## src/rtl/song_pkg.sv

```systemverilog
// song_pkg
// Shared definitions for the song sequencer slice:
//   - song_rom word field positions ([15] reserved, [14:9] note, [8:0] duration)
//   - the end-of-song marker word
//   - sequencer state encoding
//   - is_end_marker(): true when note and duration are both zero; the reserved
//     bit does not take part in the match.
package song_pkg;

    localparam int NOTE_MSB = 14;
    localparam int NOTE_LSB = 9;
    localparam int DUR_MSB  = 8;
    localparam int DUR_LSB  = 0;

    localparam logic [15:0] END_MARKER = 16'h0000;
    localparam logic [15:0] FIELD_MASK = 16'h7FFF;

    localparam logic [2:0] S_IDLE    = 3'd0;
    localparam logic [2:0] S_FETCH   = 3'd1;
    localparam logic [2:0] S_LOAD    = 3'd2;
    localparam logic [2:0] S_HANDOFF = 3'd3;
    localparam logic [2:0] S_PLAY    = 3'd4;

    typedef enum logic [2:0] {
        ST_IDLE    = S_IDLE,
        ST_FETCH   = S_FETCH,
        ST_LOAD    = S_LOAD,
        ST_HANDOFF = S_HANDOFF,
        ST_PLAY    = S_PLAY
    } seq_state_t;

    function automatic logic is_end_marker(input logic [15:0] word);
        return (word & FIELD_MASK) == (END_MARKER & FIELD_MASK);
    endfunction

endpackage

```

## src/rtl/song_beat_counter.sv

```systemverilog
// beat_counter
// Loadable down-counter of beat strobes. Decrements once per cycle in which
// active, beat and play are all high; terminal flags a count of 1 so the
// owner can act on the beat that finishes the interval.
// Ports:
//   clk, rst_n  clock, async active-low reset (count -> 0)
//   clear       synchronous clear to 0 (highest priority)
//   load        synchronous load of load_val
//   load_val    value to load
//   active      owner is in its counting phase
//   beat, play  tempo strobe and run level; both must be high to count
//   terminal    count == 1
module beat_counter #(
    parameter int W = 9
) (
    input  logic         clk,
    input  logic         rst_n,
    input  logic         clear,
    input  logic         load,
    input  logic [W-1:0] load_val,
    input  logic         active,
    input  logic         beat,
    input  logic         play,
    output logic         terminal
);

    localparam logic [W-1:0] ONE = W'(1);

    logic [W-1:0] count;

    always_ff @(posedge clk or negedge rst_n) begin
        if (!rst_n) begin
            count <= '0;
        end else if (clear) begin
            count <= '0;
        end else if (load) begin
            count <= load_val;
        end else if (active && beat && play && (count != '0)) begin
            count <= count - ONE;
        end
    end

    assign terminal = (count == ONE);

endmodule

```

## src/rtl/song_sequencer.sv

```systemverilog
// song_sequencer
// Walks song_rom, offers each note to the note player over valid/ready and
// holds it for its duration in beats. current_addr only moves when a new note
// is loaded, giving note_display a stable lookahead base for a whole note.
// Ports:
//   clk, rst_n    clock, async active-low reset
//   play          run level (0 pauses beat counting once the note is handed off)
//   rewind        pulse, restart from address 0 (beats everything else)
//   beat          tempo strobe
//   rom_addr      song_rom address (ROM has one cycle read latency)
//   rom_data      song_rom word
//   current_addr  address of the sounding note
//   note          note code of the sounding note
//   note_valid    note offered; note_ready accepts
//   song_done     one-cycle pulse on the end marker
//
// state   | meaning
// IDLE    | stopped, outputs held, waiting for play
// FETCH   | rom_addr presented, waiting out ROM latency
// LOAD    | rom_data valid: end marker or new note
// HANDOFF | note_valid high until note_ready
// PLAY    | counting beats of the current note
module song_sequencer
    import song_pkg::*;
#(
    parameter int ADDR_W = 6,
    parameter int DUR_W  = 9,
    parameter bit LOOP   = 1'b0
) (
    input  logic              clk,
    input  logic              rst_n,
    input  logic              play,
    input  logic              rewind,
    input  logic              beat,
    output logic [ADDR_W-1:0] rom_addr,
    input  logic [15:0]       rom_data,
    output logic [ADDR_W-1:0] current_addr,
    output logic [5:0]        note,
    output logic              note_valid,
    input  logic              note_ready,
    output logic              song_done
);

    seq_state_t        state, state_nxt;
    logic [ADDR_W-1:0] rom_addr_nxt, current_addr_nxt;
    logic [5:0]        note_nxt;
    logic              note_valid_nxt, song_done_nxt;
    logic              cnt_load, cnt_clear, cnt_terminal;
    logic [DUR_W-1:0]  dur_field, dur_load;

    assign dur_field = rom_data[DUR_MSB:DUR_LSB];
    // A zero duration on a real note still sounds for one beat.
    assign dur_load  = (dur_field == '0) ? DUR_W'(1) : dur_field;

    beat_counter #(.W(DUR_W)) u_beat_counter (
        .clk      (clk),
        .rst_n    (rst_n),
        .clear    (cnt_clear),
        .load     (cnt_load),
        .load_val (dur_load),
        .active   (state == ST_PLAY),
        .beat     (beat),
        .play     (play),
        .terminal (cnt_terminal)
    );

    always_ff @(posedge clk or negedge rst_n) begin
        if (!rst_n) begin
            state        <= ST_IDLE;
            rom_addr     <= '0;
            current_addr <= '0;
            note         <= '0;
            note_valid   <= 1'b0;
            song_done    <= 1'b0;
        end else begin
            state        <= state_nxt;
            rom_addr     <= rom_addr_nxt;
            current_addr <= current_addr_nxt;
            note         <= note_nxt;
            note_valid   <= note_valid_nxt;
            song_done    <= song_done_nxt;
        end
    end

    always_comb begin
        state_nxt        = state;
        rom_addr_nxt     = rom_addr;
        current_addr_nxt = current_addr;
        note_nxt         = note;
        note_valid_nxt   = note_valid;
        song_done_nxt    = 1'b0;
        cnt_load         = 1'b0;
        cnt_clear        = 1'b0;

        if (rewind) begin
            // current_addr is left alone until the first note reloads it.
            note_valid_nxt = 1'b0;
            rom_addr_nxt   = '0;
            cnt_clear      = 1'b1;
            state_nxt      = play ? ST_FETCH : ST_IDLE;
        end else begin
            case (state)
                ST_IDLE: begin
                    if (play) state_nxt = ST_FETCH;
                end
                ST_FETCH: begin
                    state_nxt = ST_LOAD;
                end
                ST_LOAD: begin
                    if (is_end_marker(rom_data)) begin
                        song_done_nxt = 1'b1;
                        rom_addr_nxt  = '0;
                        if (LOOP) begin
                            state_nxt = ST_FETCH;
                        end else begin
                            current_addr_nxt = '0;
                            state_nxt        = ST_IDLE;
                        end
                    end else begin
                        note_nxt         = rom_data[NOTE_MSB:NOTE_LSB];
                        current_addr_nxt = rom_addr;
                        cnt_load         = 1'b1;
                        note_valid_nxt   = 1'b1;
                        state_nxt        = ST_HANDOFF;
                    end
                end
                ST_HANDOFF: begin
                    if (note_ready) begin
                        note_valid_nxt = 1'b0;
                        state_nxt      = ST_PLAY;
                    end
                end
                ST_PLAY: begin
                    if (beat && play && cnt_terminal) begin
                        rom_addr_nxt = rom_addr + ADDR_W'(1);
                        state_nxt    = ST_FETCH;
                    end
                end
                default: begin
                    state_nxt = ST_IDLE;
                end
            endcase
        end
    end

endmodule

```

## config.mk

```make
export PLATFORM = asap7
export DESIGN_NAME = song_sequencer
export DESIGN_NICKNAME = d
export VERILOG_FILES = /design/src/rtl/song_pkg.sv /design/src/rtl/song_beat_counter.sv /design/src/rtl/song_sequencer.sv
export SDC_FILE = /design/constraint.sdc
export NUM_CORES = 1
export LEC_CHECK = 0
export BUFFER_PORTS_ARGS = -buffer_cell BUFx3_ASAP7_75t_R
export CORE_AREA = 1 1 8.7 8.9
export CORNER = BC
export CTS_CLUSTER_DIAMETER = 10
export DETAILED_ROUTE_END_ITERATION = 6
export DIE_AREA = 0 0 9.7 9.9
export PLACE_DENSITY_LB_ADDON = 0.3
export SLEW_MARGIN = 20
export SYNTH_ARGS = -nofsm -noshare
export SYNTH_HDL_FRONTEND = slang
export SYNTH_SLANG_ARGS = --single-unit
```

## constraint.sdc

```tcl
# times in ps, capacitances in fF
create_clock -name clk -period 223 [get_ports clk]
set_clock_uncertainty 20 [all_clocks]
set_input_delay 11.15 -clock clk [delete_from_list [all_inputs] [get_ports clk]]
set_output_delay 11.15 -clock clk [all_outputs]
set_load 1 [all_outputs]
```

# Word level (Yosys, flattened, before mapping)
# Cells that the tools add are included.
# totals
reg_bits,32
input_bits,22
# classes
add_sub_neg,2
eq_ne,9
muxes,26
bitwise_logic,2
n_reduce_logical,17
# ops
op,count
$mux 9,4
$mux 6,3
$logic_not 16->1,1
$pmux 3 s5,1
$mux 3,4
$ne 3x3->1 const B,4
$pmux 6 s2,1
$mux 1,11
$eq 9x1->1 const B,1
$logic_not 9->1,1
$reduce_and 3->1,3
$reduce_bool 3->1,3
$reduce_bool 9->1,1
$sub 9x1->9 const B,1
$add 6x1->6 const B,1
$eq 3x2->1 const B,2
$logic_and 1x1->1,5
$reduce_and 2->1,2
$eq 3x1->1 const B,1
$eq 3x3->1 const B,1
$logic_not 3->1,1
$mux 2,1
$not 1->1,2
$pmux 1 s2,1

# Longest topological paths before layout
# Gate-level depths: netlist of run 1.
# logic_depth
depth_word,7
mapped_depth,8
depth_no_buf,5

# Modules after synthesis
# Synthesis of run 1 repeated with hierarchy kept, for this count alone.
# hier_totals
hier_cells,205
area_unflattened_um2,27.964
# modules_own_cells
mod,instances,cells_each,area_per_inst_um2
song_sequencer,1,134,18.706
beat_counter,1,71,9.258

# Worst setup path before layout of run 1
# No wires, ideal clock.
# synth_timing
kind,register -> register
start,register state[2]
end,register u_beat_counter.count[6]
setup_time_ps,14.6
arrival_ps,191.6
required_ps,188.4
setup_slack_ps,-3.2
path_stages_with_launch,7
n_path_buf,1
synth_period_minus_slack_ps,226.2
cell_sequence,DFFASRHQNx1 INVx1 AND3x1 BUFx3 AND5x1 XNOR2x2 OA21x2
# synth_between
elab_chain_cells,5
elab_cells_between_ends,10
cone_classes,eq/ne: 2; mux: 4; reduce/logical: 4
# synth_rtl
item,line,source
from (decl),song_sequencer.sv:44,"seq_state_t state, state_nxt;"
from (signal assigned),song_sequencer.sv:76,state <= state_nxt;
$eq 3x2->1 or $eq 3x3->1 (tied branches),"song_sequencer.sv:102, song_sequencer.sv:61",
$mux 1 or $logic_and 1x1->1 (tied branches),"song_sequencer.sv:102, song_beat_counter.sv:38",
$mux 1 or $logic_and 1x1->1 (tied branches),"song_sequencer.sv:95, song_beat_counter.sv:38",
$mux 9 or $logic_and 1x1->1 (tied branches),"song_beat_counter.sv:36, song_beat_counter.sv:38",
$mux 9 or $reduce_bool 3->1 (tied branches),-,
to (signal assigned),song_beat_counter.sv:37,count <= load_val;
to (signal assigned),song_beat_counter.sv:39,count <= count - ONE;
to (decl),song_beat_counter.sv:29,logic [W-1:0] count;
# Several ways; a longest one is shown, not always the timed one.
# A chain may end at the register's enable or synchronous reset.

# Worst setup path after layout of run 1
# layout_timing
start,register u_beat_counter.count[7]
end,register rom_addr[3]
# layout_between
elab_chain_cells,4
# layout_rtl
item,line,source
$eq 9x1->1,song_beat_counter.sv:43,assign terminal = (count == ONE);
$logic_and 1x1->1,song_sequencer.sv:134,if (beat && play && cnt_terminal) begin
$ne 3x3->1 (no source line),-,
$reduce_and 2->1 (no source line),-,
to (signal assigned),song_sequencer.sv:77,rom_addr <= rom_addr_nxt;
to (decl),song_sequencer.sv:35,"output logic [ADDR_W-1:0] rom_addr,"
# Every way passes these cells.

==> results.yml, run 1 <==
synth:
  netlist_instances: 198
  yosys-top-cells-count: "DFFASRHQNx1 (32), INVx1 (30), AND2x2 (15)"
  synthFlopType: "DFFASRHQNx1"
  syn_avg_cell_area_um2: 0.143
  ys_seq_area_share_pct: 43.0
  yosysTopAreaCellShare_pct: 43.0
  synth_cell_type_count: 30
  synthesis.area_um2: 28.2
  ys_top_cells_by_area: "DFFASRHQNx1 (43%), AND2x2 (4.6%), INVx1 (4.6%), AO21x1 (4.3%), OA21x2 (4.3%)"
  ys_seq_elements: 32
  yosysMostFrequentCell: "DFFASRHQNx1"
  yosys_warnings: 1
  synthArstFlopShare_pct: 100
  synth_top_area_cell: "DFFASRHQNx1"
critical_path:
  cpMaxStageDelayCell: "DFFASRHQNx1"
  cp-startpoint: "u_beat_counter.count[7]"
  r2r_cells: 6
  cp.depth: 6
  path_delay_family: "simple AND/OR/NAND/NOR gates"
  path_buf_inv: 1
  cp_common_cell: "AND5x2"
  crit_end: "rom_addr[3]"
  crit_type: "register to register"
  worstPathArrival_ps: 231
  r2r-end: "rom_addr[3]"
  crit_chain: "AND5x2 -> AND5x2 -> AOI211x1 -> BUFx3 -> AO21x1 -> OA21x2"
  max_stage_delay_ps: 50
  critPathCaptureType: "register"
  rr_startpoint: "u_beat_counter.count[7]"
  crit_fanout: 4
  start_kind: "register"
  worst-r2r-setup-slack_ps: 6
  critPathRequiredTime_ps: 237
placement:
  port_buffers: 40
  gp_congestion: 0.503
  pre_cts_slack_ps: 5.39
  place_hpwl_um: 403
  placed_cells: 335
floorplanning:
  coreArea_um2: 58.0
  io_pins: 42
  num_rows: 28
  die_y_um: 9.90
  dieArea_um2: 96.0
  dieWidth_um: 9.70
  initial_core_util_pct: 48.7
power:
  pwr-share-clk_pct: 15.7
  powerDensity_nw_per_um2: 22600
  p_switching_uw: 347
  peakVddDrop_v: 0.00448
  p_leak_nw: 22.0
  netSwitchingFraction_pct: 37.9
  combPwrFrac_pct: 52.6
  seqPwrFrac_pct: 31.7
  p_int_uw: 567
route:
  ant_nets: 0
  via_per_inst: 5.83
  vias: 2330
  initialDrtViolationCount: 25
  avgRoutedWirePerCell_um: 1.49
  routed_wl_um: 597
  dr.pass1.iters: 2
  drc: 0
grt:
  first_global_vias: 2284
  grt_start_max_net_pins: 33
  grt-ovfl-total: 0
  grt_usage_pct: 8.04
  grt_pass1_wl_mm: 1.01
final_layout:
  nets: 365
  instances_no_fill: 400
  finish.utilization_pct: 69.7
  multi_input_area_um2: 13.6
  regArea_um2: 12.1
  insertedDiodeCount: 0
  fillers: 306
  drive_gt1_share_pct: 50.0
  syn_to_final_growth_pct: 43.0
job:
  maxCapViolCount: 0
sta:
  worstMarginPinSlew_ps: 104
  max_freq_mhz: 4600
  fin_crit_sh_pct: 97.4
  slew_headroom_pct: 67.5
  report.final.setup_viol: 0
  period_needed_ps: 217
  tns_ps: 0
  rsz0062_at_grt: "no"
  report.final.slew_viol_count: 0
  hold_viol_final: 0
  fin_ws_ps: 5.79
clock_tree:
  cts_root_buf: "BUFx2"
  htree_levels: 2
  cts_buffers: 5
  cts_tree: "done"
  clk_pin_slew_worst_paths_ps: 23
  clkSinkCount: 32
  cts_max_path_buffers: 2
  clk_latency_ps: 38
status:
  status: "completed"
hold_path:
  min_path_type: "input port to async pin"
[worst min path at each step]
stage | start | slack (ps) | endpoint
final | rst_n | 0.9 | state[1]
after global routing | rom_data[5] | 0.2 | song_done
after CTS | rom_data[5] | 0.03 | song_done
after detailed placement | rst_n | 2 | state[1]
after global placement | rst_n | 2 | state[1]
after floorplan | rst_n | -26 | current_addr[0]
[power groups by stage]
stage                     Clock (mW)  Sequential, mW  Combinational (mW)
after detailed placement           0           0.296               0.441
after floorplan                    0           0.306               0.295
final                          0.144           0.290               0.481
after CTS                      0.145           0.291               0.474
after global routing           0.151           0.294               0.503
after global placement             0           0.295               0.438
[kinds of logic (layout without fill, tap and decap cells)]
family | count (synthesis) | in the layout | synth area share [%]
XOR/XNOR | 3 | 3 | 1.70
AND/OR/NAND/NOR | 63 | 63 | 22.7
buffers and inverters | 40 | 155 | 8.57
flip-flops | 32 | 32 | 43.0
other | 1 | 32 | 0.155
AO/OA/AOI/OAI | 59 | 59 | 23.9
[sequential cells by signal (all words and copies together), names as in the netlist]
register	cells
u_beat_counter.count	9
current_addr	6
note	6
rom_addr	6
state	3
note_valid	1
song_done	1
[worst register-to-register path: cells and delay by family, from the launching register on]
family / cells / stage delay (ps)
AOI/OAI and AO/OA: 3 / 56
buffers and inverters: 1 / 21
DFF: 1 / 50
and+or+nand+nor: 2 / 67
[final cells by class]
cell class              count  share of cell area, %
multi-input cells         125                   33.8
flip-flops and latches     32                   30.0
repair buffers            117                   23.5
well taps                  56                   4.04
tie cells                  32                   3.47
inverters                  30                   3.29
clock buffers               7                   1.66
clock inverters             1                  0.181
[layout by cell type, fill, tap and decap left out]
cell type and n:
AND3x4 1, XNOR2x2 3, AOI21x1 7, INVx3 1, AO21x1 14, OA31x2 1
OR3x1 10, INVx1 29, OR4x2 1, AND5x2 2, BUFx12 1, OR2x2 2
DFFASRHQNx1 32, BUFx3 62, BUFx6f 1, NAND3x1 1, NOR2x1 2, AND3x1 7
OR3x2 1, OAI21x1 9, OAI22x1 6, TIEHIx1 32, INVx2 1, OR4x1 4
OA21x2 12, AND4x1 6, AOI211x1 3, OA211x2 7, AND5x1 2, NAND2x1 8
BUFx2 60, AND2x2 15, NOR2x2 1
[per-stage QoR]
| step | hold slack [ps] | instance area [µm²] | power (mW) |
|---|---|---|---|
| detailed placement | 2.04 | 35.4 | 0.738 |
| floorplan | -25.8 | 29.6 | 0.601 |
| finish | 0.929 | 40.4 | 0.914 |
| global placement | 1.68 | 35.4 | 0.733 |
| CTS | 0.0316 | 40.1 | 0.909 |
| global route | 0.248 | 40.4 | 0.948 |
[what timing repair did]
item | 4_1_cts | 5_1_grt
gates resized for setup | 0 | 0
hold endpoints to repair | 55 | 0
hold buffers | 54 | 0
setup endpoints to repair | 0 | 4
setup buffers | 0 | 3
[metal layers]
layer  global-route usage, %  up-vias  wire [µm]
M3                      18.5      104        327
M2                      15.4     1260        210
M5                      2.37        0         20
M7                         0        -          0
M6                         0        0          0
M1                         -      940          -
M4                      2.56       26         38
Power figures use the tool's default switching activity.
==> inputs of run 2 (changes only) <==
clock period = 230 ps   (was 223 ps; I/O delays follow)
==> run 2 against run 1 <==
The run now ends with hold timing unresolved. First-iteration DRC count did not move. Via count is 0.90% higher. Die area did not move. Sequential share of layout area rose by 0.22 points. Cell count shrank 0.50%. Routed wire length decreased by 0.67%. Utilization fell by 0.50 points. Total power decreased by 4.2%. Critical path type unchanged.
==> results.yml, run 2 (synthesized netlist as in run 1, its figures left out) <==
status:
  violations: "hold timing"
  status: "finished with violations"
power:
  p_total_uw: 876
  powerDensity_nw_per_um2: 21800
  peakVddDrop_v: 0.00441
  p_leak_nw: 21.4
route:
  vias: 2351
  dr_wl_m3_um: 319
  avgRoutedWirePerCell_um: 1.49
  ant_nets: 0
  m4WireLength_um: 42
  routed_wl_um: 593
  dr.pass1.iters: 3
  m2_length_um: 206
  via_per_inst: 5.91
  initialDrtViolationCount: 25
  drc: 0
final_layout:
  largest_reg_flops: 9
  regMostFlops: "u_beat_counter.count"
  drive_gt1_share_pct: 49.4
  nets: 363
  mostFrequentLayoutCell: "BUFx2"
  final_cell_mix: "BUFx2 (63), BUFx3 (57), DFFASRHQNx1 (32), TIEHIx1 (32), INVx1 (30)"
  finish.utilization_pct: 69.2
  syn_to_final_growth_pct: 42.0
  insertedDiodeCount: 0
  regArea_um2: 12.1
  fillers: 321
  multi_input_area_um2: 13.6
floorplanning:
  coreArea_um2: 58.0
  num_rows: 28
  initial_core_util_pct: 48.7
  io_pins: 42
  die_y_um: 9.90
  dieArea_um2: 96.0
  dieWidth_um: 9.70
sta:
  fin_ws_ps: 6.10
  slew_headroom_pct: 65.2
  hold_viol_final: 5
  max_freq_mhz: 4470
  holdWs_ps: -2.02
  worstMarginPinSlew_ps: 111
  period_needed_ps: 224
  fin_crit_sh_pct: 97.3
  tns_ps: 0
  report.final.slew_viol_count: 0
  report.final.setup_viol: 0
  rsz0062_at_grt: "no"
grt:
  grt_start_max_net_pins: 33
  first_global_vias: 2223
  grt-ovfl-total: 0
  grt_usage_pct: 7.95
  grt_pass1_wl_um: 995
placement:
  pre_cts_slack_ps: 12.4
  port_buffers: 40
  gp_congestion: 0.500
  place_hpwl_um: 398
critical_path:
  start_kind: "register"
  crit_type: "register to register"
  worstPathArrival_ps: 232
  crit_fanout: 16
  critPathRequiredTime_ps: 238
  critPathCaptureType: "register"
clock_tree:
  holdBufCountCts: 56
  cts_tree: "done"
  post_cts_resize_count: 0
  clk_latency_ps: 39
  cts_setup_buffers: 0
  clk_pin_slew_worst_paths_ps: 23
  clkSinkCount: 32
  htree_levels: 2
  cts_root_buf: "BUFx2"
  cts_buffers: 5
  cts_max_path_buffers: 2
job:
  maxCapViolCount: 0
hold_path:
  min_path_type: "input port to async pin"
run 2: worst max-delay path: stages, from the launching register on:
cell	delay, ps
DFFASRHQNx1	56
NOR2x2	12
AND3x4	31
OA21x2	37
AOI211x1	14
BUFx2	17
OAI21x1	8
BUFx2	14
run 2: final timing paths:
| kind | slack [ps] | cells past startpoint | end | start |
|---|---|---|---|---|
| min in group clk | 3 | 5 | u_beat_counter.count[7] | rom_data[7] |
| setup reg to reg | 6 | 7 | state[0] | state[1] |
| hold / removal | -2 | 4 | u_beat_counter.count[1] | rst_n |
| setup / recovery | 6 | 7 | state[0] | state[1] |
| max in group asynchronous | 163 | 4 | note[0] | rst_n |
| hold reg to reg | 19 | 1 | current_addr[4] | current_addr[4] |
run 2: stage by stage:
step	std cells	instance area, µm²
after floorplan	229	29.6
after global placement	332	35.1
after detailed placement	332	35.1
after CTS	396	39.9
after global routing	398	40.1
final	398	40.1
run 2: layout make-up:
cell class                      count  share of cell area (%)
Clock buffer                        6                    1.49
Tap cell                           56                    4.07
Multi-Input combinational cell    125                    34.0
Sequential cell                    32                    30.3
Timing Repair Buffer              115                    23.0
Clock inverter                      2                   0.400
Inverter                           30                    3.27
Tie cell                           32                    3.49
run 2: power breakdown:
group	total (mW)	internal, mW	switching, mW	leakage, nW
clock	0.143	0.0637	0.0792	0.560
combinational	0.449	0.229	0.220	17.5
sequential	0.284	0.243	0.0408	3.37
total	0.876	0.536	0.340	21.4
run 2: routing by layer:
| layer | share of wire, % | vias to the layer above | GRT usage [%] |
|---|---|---|---|
| M7 | 0 | - | 0 |
| M6 | 0 | 0 | 0 |
| M5 | 4.2 | 0 | 3.25 |
| M4 | 7.1 | 28 | 2.07 |
| M3 | 54 | 108 | 17.5 |
| M2 | 35 | 1279 | 15.8 |
| M1 | - | 936 | - |
==> inputs of run 3 (changes only) <==
--- a/config.mk
+++ b/config.mk
@@ -8,3 +8,3 @@
 export BUFFER_PORTS_ARGS = -buffer_cell BUFx3_ASAP7_75t_R
-export CORE_AREA = 1 1 8.7 8.9
+export CORE_AREA = 1 1 8.3 8.5
 export CORNER = BC
@@ -12,3 +12,3 @@
 export DETAILED_ROUTE_END_ITERATION = 6
-export DIE_AREA = 0 0 9.7 9.9
+export DIE_AREA = 0 0 9.3 9.5
 export PLACE_DENSITY_LB_ADDON = 0.3
--- a/constraint.sdc
+++ b/constraint.sdc
@@ -5,2 +5,2 @@
 set_output_delay 11.5 -clock clk [all_outputs]
-set_load 1 [all_outputs]
+set_load 2 [all_outputs]
==> run 3 against run 2 <==
The run still ends with hold timing unresolved. Non-clock buffer count fell by 5. Cell count is 1.8% lower. Die area down 8.0%. Combinational power increased by 4%. Via count is 0.55% higher. Clock-buffer cell count grew 1. Utilization up 6.0 points. First-iteration DRC count is 110% higher. Largest power group unchanged. Worst hold slack improved by 1.8 ps. Setup slack gained 0.71 ps.
==> results.yml, run 3 (synthesized netlist as in run 1, its figures left out) <==
sta:
  period_needed_ps: 223
  rsz0062_at_grt: "no"
  worstMarginPinSlew_ps: 110
  slew_headroom_pct: 65.8
  report.final.slew_viol_count: 0
  tns_ps: 0
  holdWs_ps: -0.227
  max_freq_mhz: 4480
  fin_crit_sh_pct: 97.0
  report.final.setup_viol: 0
  hold_viol_final: 4
critical_path:
  rr_startpoint: "u_beat_counter.count[6]"
  worst-r2r-setup-slack_ps: 7
  r2r-end: "state[0]"
  crit_fanout: 3
  crit_type: "register to register"
  critPathCaptureType: "register"
  worstPathArrival_ps: 228
  start_kind: "register"
  r2r_cells: 7
  critPathRequiredTime_ps: 234
final_layout:
  insertedDiodeCount: 0
  regMostFlops: "u_beat_counter.count"
  fillers: 257
  nets: 358
  syn_to_final_growth_pct: 40.4
  drive_gt1_share_pct: 48.7
  fin_area_um2: 39.7
  final_cell_mix: "BUFx2 (59), BUFx3 (57), DFFASRHQNx1 (32), TIEHIx1 (32), INVx1 (30)"
  largest_reg_flops: 9
  mostFrequentLayoutCell: "BUFx2"
clock_tree:
  clk_pin_slew_worst_paths_ps: 23
  htree_levels: 2
  cts_buffers: 5
  post_cts_resize_count: 0
  cts_setup_buffers: 0
  clk_latency_ps: 37
  cts_max_path_buffers: 2
  clkSinkCount: 32
  cts_tree: "done"
  holdBufCountCts: 51
  cts_root_buf: "BUFx2"
floorplanning:
  dieWidth_um: 9.30
  die_y_um: 9.50
  dieArea_um2: 88.4
  num_rows: 27
  io_pins: 42
  coreArea_um2: 52.8
  initial_core_util_pct: 53.5
power:
  p_leak_nw: 21.1
  p_int_uw: 537
  seqPwrFrac_pct: 31.6
  p_switching_uw: 349
  netSwitchingFraction_pct: 39.4
  pwr-share-clk_pct: 15.8
  peakVddDrop_v: 0.00437
  powerDensity_nw_per_um2: 22400
  combPwrFrac_pct: 52.6
grt:
  grt_usage_pct: 8.98
  first_global_vias: 2309
  grt_pass1_wl_mm: 1.01
  grt_start_max_net_pins: 33
  grt-ovfl-total: 0
route:
  avgRoutedWirePerCell_um: 1.55
  ant_nets: 0
  vias: 2364
  via_per_inst: 6.05
  dr.pass1.iters: 4
  drc: 0
  routed_wl_um: 605
  initialDrtViolationCount: 52
placement:
  place_hpwl_um: 405
  port_buffers: 40
  gp_congestion: 0.505
  placed_cell_area_um2: 35.1
job:
  maxCapViolCount: 0
hold_path:
  min_path_type: "input port to async pin"
status:
  violations: "hold timing"
  status: "finished with violations"
-- run 3: worst max-delay path, stage by stage, from the launching register on --
cell	delay, ps
DFFASRHQNx1	51
AND5x2	34
AND5x2	30
BUFx3	15
NAND2x1	6
OA211x2	30
OAI21x1	10
BUFx2	14
-- run 3: final cells by class --
cell class	instances	area (µm²)	share of cell area, %
Clock buffer	7	0.671	1.69
Clock inverter	1	0.0729	0.184
Inverter	30	1.31	3.31
Multi-Input combinational cell	125	13.6	34.4
Sequential cell	32	12.1	30.6
Tap cell	54	1.57	3.97
Tie cell	32	1.40	3.53
Timing Repair Buffer	110	8.85	22.3
-- run 3: worst max path at each step --
| stage | startpoint | to | slack (ps) |
|---|---|---|---|
| 2_1_floorplan | state[2] | u_beat_counter.count[6] | 4 |
| 3_3_place_gp | u_beat_counter.count[6] | rom_addr[2] | 18 |
| 3_5_place_dp | u_beat_counter.count[6] | rom_addr[2] | 17 |
| 4_1_cts | u_beat_counter.count[6] | state[0] | 8 |
| 5_1_grt | state[2] | u_beat_counter.count[8] | 0.6 |
| 6_report | u_beat_counter.count[6] | state[0] | 7 |
-- run 3: per-layer routing --
metal | wire [µm] | GRT usage (%) | vias up
M1 | - | - | 926
M2 | 188 | 16.2 | 1258
M3 | 320 | 20.4 | 144
M4 | 67 | 3.49 | 36
M5 | 27 | 3.48 | 0
M6 | 0 | 0 | 0
M7 | 0 | 0 | -
-- run 3: metrics by stage --
step | setup WS [ps] | utilization, % | cells | power [mW] | hold WS [ps]
after detailed placement | 16.5 | 66.4 | 330 | 0.720 | 1.77
final | 6.81 | 75.2 | 391 | 0.886 | -0.227
after global routing | 0.581 | 75.2 | 391 | 0.916 | 0.361
after CTS | 8.07 | 74.9 | 389 | 0.885 | 0.202
after global placement | 18.4 | 66.4 | 330 | 0.715 | 1.60
after floorplan | 3.80 | - | 229 | 0.597 | -25.4
-- run 3: power groups by stage --
stage / logic (mW) / registers [mW] / clock network [mW]
final: 0.466 / 0.280 / 0.140
after global routing: 0.485 / 0.284 / 0.147
after CTS: 0.464 / 0.281 / 0.141
after detailed placement: 0.434 / 0.286 / 0
after global placement: 0.429 / 0.285 / 0
after floorplan: 0.301 / 0.296 / 0
